## src/rtl/adc_line_buf.sv

```systemverilog
// Ping-pong line buffer: ADC samples fill one bank while the MCU reads the other; 1-cycle read latency.
// No backpressure on the ADC side: samples arriving while both banks are owned are dropped and flag OVF.
module adc_line_buf #(
  parameter int NPIX = 112,
  parameter int AW   = 7,
  parameter int LCW  = 16
) (
  input  logic           CLK,
  input  logic           RESET,
  input  logic [7:0]     DIN,
  input  logic           DVALID,
  input  logic           SOL,
  input  logic [AW-1:0]  RADDR,
  output logic [7:0]     RDATA,
  input  logic           RDONE,
  output logic           LINE_RDY,
  output logic           OVF,
  input  logic           CLR_OVF,
  output logic [LCW-1:0] LINECNT
);

  typedef enum logic [1:0] {IDLE, FILL, HOLD} state_t;

  localparam logic [AW-1:0] LAST   = AW'(NPIX - 1);
  localparam logic [AW:0]   NPIX_W = (AW+1)'(NPIX);

  state_t        state, state_nxt;
  logic          wbank, rbank;
  logic [AW-1:0] wcnt, wcnt_nxt, wr_idx;
  logic          wr_en, do_swap, ovf_evt;
  logic [AW:0]   wr_addr, rd_addr;
  logic [7:0]    mem [0:2*NPIX-1];

  always_ff @(posedge CLK or posedge RESET) begin
    if (RESET) begin
      state <= IDLE;
      wcnt  <= '0;
    end else begin
      state <= state_nxt;
      wcnt  <= wcnt_nxt;
    end
  end

  // SOL restarts the line at index 0, and a DVALID in the same cycle lands there.
  always_comb begin
    state_nxt = state;
    wcnt_nxt  = wcnt;
    wr_idx    = wcnt;
    wr_en     = 1'b0;
    do_swap   = 1'b0;
    ovf_evt   = 1'b0;
    case (state)
      IDLE, FILL: begin
        if (SOL) begin
          wr_idx    = '0;
          wcnt_nxt  = '0;
          state_nxt = FILL;
        end
        if ((state == FILL || SOL) && DVALID) begin
          wr_en = 1'b1;
          if (wr_idx == LAST) begin
            wcnt_nxt = '0;
            if (!LINE_RDY || RDONE) begin
              do_swap   = 1'b1;
              state_nxt = IDLE;
            end else begin
              state_nxt = HOLD;
            end
          end else begin
            wcnt_nxt = wr_idx + 1'b1;
          end
        end
      end
      HOLD: begin
        ovf_evt = SOL | DVALID;
        if (RDONE) begin
          do_swap   = 1'b1;
          state_nxt = IDLE;
        end
      end
      default: state_nxt = IDLE;
    endcase
  end

  // A swap takes priority over a plain release, so the new line replaces the old one.
  always_ff @(posedge CLK or posedge RESET) begin
    if (RESET) begin
      wbank    <= 1'b0;
      rbank    <= 1'b1;
      LINE_RDY <= 1'b0;
      LINECNT  <= '0;
      OVF      <= 1'b0;
    end else begin
      if (do_swap) begin
        rbank    <= wbank;
        wbank    <= ~wbank;
        LINE_RDY <= 1'b1;
        LINECNT  <= LINECNT + 1'b1;
      end else if (RDONE) begin
        LINE_RDY <= 1'b0;
      end
      if (ovf_evt)
        OVF <= 1'b1;
      else if (CLR_OVF)
        OVF <= 1'b0;
    end
  end

  assign wr_addr = {1'b0, wr_idx} + (wbank ? NPIX_W : '0);
  assign rd_addr = {1'b0, RADDR}  + (rbank ? NPIX_W : '0);

  always_ff @(posedge CLK) begin
    if (wr_en)
      mem[wr_addr] <= DIN;
  end

  always_ff @(posedge CLK or posedge RESET) begin
    if (RESET)
      RDATA <= '0;
    else if ({1'b0, RADDR} < NPIX_W)
      RDATA <= mem[rd_addr];
    else
      RDATA <= '0;
  end

endmodule

```

## config.mk

```make
export PLATFORM = ihp-sg13g2
export DESIGN_NAME = adc_line_buf
export DESIGN_NICKNAME = d
export VERILOG_FILES = /design/src/rtl/adc_line_buf.sv
export SDC_FILE = /design/constraint.sdc
export NUM_CORES = 2
export LEC_CHECK = 0
export BUFFER_PORTS_ARGS = -buffer_cell sg13g2_buf_4
export CAP_MARGIN = 20
export CORE_UTILIZATION = 62
export DETAILED_ROUTE_END_ITERATION = 6
export GPL_TIMING_DRIVEN = 0
export PLACE_DENSITY_LB_ADDON = 0.12
export SYNTH_ARGS = -nofsm -noshare
export SYNTH_HDL_FRONTEND = slang
export SYNTH_SLANG_ARGS = --single-unit
```

## constraint.sdc

```tcl
create_clock -name CLK -period 2.1 [get_ports CLK]
set_clock_uncertainty 0.2 [all_clocks]
set_input_delay 0.105 -clock CLK [delete_from_list [all_inputs] [get_ports CLK]]
set_output_delay 0.105 -clock CLK [all_outputs]
set_load 0.01 [all_outputs]
```

==> impl_metrics.yaml <==
outcome:
  run_status: "complete, but fails checks"
  violations: "max-fanout violations, negative setup slack"
critical_path:
  critPathArrivalTime_ps: 2490
  crit_path_max_fanout: 8
  end_kind: "register"
  critical_path_required_ps: 2060
  start_kind: "input pin"
  critPathKind: "in -> reg"
global_route:
  grt_usage: 0.228
  grt_pass1_vias: 58734
  grt_max_degree: 17
  antenna_found_initial: 13
  grt_overflow: 0
  grt_pass1_wl_mm: 671
final_layout:
  area_growth_syn_to_layout_pct: 25.7
  layout-drive-gt1-share: 0.127
  multiInputGateArea_mm2: 0.0598
  regArea_mm2: 0.0896
  nets: 8358
  n_fill_cell: 8314
  fin_area_mm2: 0.195
floorplanning:
  die_y_um: 535
  core_area_mm2: 0.250
  die-width_um: 535
  n_tap_cell: 0
  start_util: 0.622
  fp-row-count: 132
  ios: 47
  die_area_mm2: 0.287
timing:
  hold_violations: 0
  grt_setup_unrepaired: "true"
  finalSetupViolations: 41
  setup_tns_ps: -2550
  fmax_mhz: 395
  layout_setup_ws_ps: -429
  slew_headroom: 0.670
  finalCriticalPeriod_ps: 2530
  worst_pin_slew_ps: 828
  fin_crit_sh: 1.20
  drv_fanout: 4
  drv_slew: 0
drt:
  vias: 62225
  vias_per_cell: 7.42
  firstDrtPassIters: 5
  wl_metal3_mm: 221
  routed_wire_length_per_instance_um: 62.3
  ant_nets: 0
  wl_metal2_mm: 213
  drt_iter0_markers: 7164
  drc: 0
  totalWireLength_mm: 522
  routed.top_layer: "Metal5"
  dr_wl_metal4_mm: 74.6
logic_synthesis:
  ys_seq_elements: 1829
  yosys.area.top_type: "dfrbpq_1"
  syn_avg_cell_area_um2: 27.3
  synth.area.top_cells: "dfrbpq_1, mux2_1, mux4_1"
  syn_area_mm2: 0.155
  ys_types: 35
  synth-warning-count: 1
  synthFlopType: "dfrbpq_1"
  synth.top_cell.area_share: 0.577
  netlist_instances: 5687
  ys_seq_area_frac: 0.577
clocking:
  cts.sinks: 1829
  cts_made_buffers: 310
  clk_pin_slew_ps: 20
  cts_buffer_depth: 4
  htreeDepth: 6
  clkLatencyLatePin_ps: 450
  cts-root-buf: "buf_16"
  tritoncts: "done"
place:
  pre_cts_slack_ps: -4250
  dpl.hpwl_mm: 395
  portBuffers: 30
  placed_area_mm2: 0.172
  gp_congestion: 0.609
pwr:
  ir_drop_v: 0.0216
  powerDensity_mw_per_mm2: 449
  finalPower_w: 0.0877
  leakagePower_nw: 5130
flow_run:
  maxCapViolCount: 0
min_path:
  hold_class: "reg -> reg"
-- synth_stat cells (2+ instances only) --
master	number
mux2_1	1858
dfrbpq_1	1829
mux4_1	493
buf_1	329
buf_2	306
nand2_1	218
nor2_1	156
o21ai_1	85
buf_4	50
nand2b_1	47
a21oi_1	40
a22oi_1	37
nand3_1	34
nor3_1	31
a221oi_1	26
and2_1	25
nor2b_1	18
inv_1	17
nand4_1	16
xnor2_1	15
nor4_1	10
or2_1	10
a21o_1	6
buf_8	6
xor2_1	6
and4_1	3
nand3b_1	3
nor3_2	3
or3_1	3
and3_1	2
-- kinds of logic (layout without fill, tap and decap cells) --
family	after synthesis	count (layout)	synth area share
simple gates	582	582	0.0304
compound gates	194	194	0.0128
xor+xnor	21	21	0.00196
other cells	1	1814	0.0000467
mux	2351	2351	0.338
buf+inv	709	1594	0.0397
flops	1829	1829	0.577
-- cell usage in the layout, fill, tap and decap left out, types with 16 or more instances in the layout --
cell / count
a21oi_1: 36
a221oi_1: 26
a22oi_1: 37
and2_1: 24
antennanp: 22
buf_1: 566
buf_16: 439
buf_2: 232
buf_4: 152
buf_8: 169
dfrbpq_1: 1826
dlygate4sd3_1: 19
mux2_1: 1854
mux4_1: 493
nand2_1: 202
nand2_2: 16
nand2b_1: 47
nand3_1: 34
nand4_1: 16
nor2_1: 135
nor2_2: 22
nor2b_1: 17
nor3_1: 24
o21ai_1: 85
tiehi: 1792
-- path summary, 6_finish.rpt --
check                            start  depth (start not counted)          end  slack [ps]
max in group asynchronous        RESET                          6  LINECNT[11]         840
min reg2reg                LINECNT[15]                          1  LINECNT[15]          90
min                        LINECNT[15]                          1  LINECNT[15]          90
min in group asynchronous        RESET                          5   LINECNT[2]         460
max                           RADDR[3]                         13     RDATA[6]        -430
max reg2reg                      rbank                          9     RDATA[5]        -290
-- sequential cells by signal, indices dropped and copies added, names as in the netlist --
name,cells
LINECNT,16
LINE_RDY,1
OVF,1
RDATA,8
mem,1792
rbank,1
state,2
wbank,1
wcnt,7
-- critical path, cell delays in order --
cell and delay, ps:
buf_2 120, buf_2 140, buf_4 170, buf_8 130, buf_8 120, buf_4 170
buf_8 160, buf_4 150, buf_8 150, o21ai_1 370, a22oi_1 130, nand3_1 120
nand4_1 440
-- layout make-up --
cell class,instances,share of cell area
tie cells,1792,0.0666
inverters,17,0.000548
repair buffers,561,0.0441
diodes,22,0.000613
clock buffers,338,0.0784
multi-input cells,3148,0.306
plain buffers,678,0.0446
flip-flops and latches,1829,0.459
-- power by group --
group | switching, W | internal [W]
clock network | 0.0116 | 0.0234
registers | 0.0000831 | 0.0475
logic | 0.00308 | 0.00203
-- through the flow --
| step | util | hold WS, ps | cells |
|---|---|---|---|
| floorplan | - | -39.1 | 7478 |
| global placement | 0.676 | 55.4 | 7508 |
| detailed placement | 0.689 | 57.6 | 7904 |
| CTS | 0.778 | 3.10 | 8336 |
| global route | 0.782 | 27.8 | 8370 |
| finish | 0.782 | 92.7 | 8385 |
-- routing by layer --
metal | vias up | GRT usage
Metal1 | 26356 | -
Metal2 | 30525 | 0.482
Metal3 | 4712 | 0.355
Metal4 | 632 | 0.0743
Metal5 | - | 0.0145
-- timing repair --
| item | in CTS | in global routing |
|---|---|---|
| pin swaps | 58 | 62 |
| hold buffers | 19 | 0 |
| setup buffers | 80 | 44 |
| hold endpoints to repair | 58 | 0 |
| endpoints found under the setup margin | 1325 | 1203 |
| gates cloned | 0 | 0 |
| gates resized for setup | 792 | 157 |
Power figures use the tool's default switching activity.
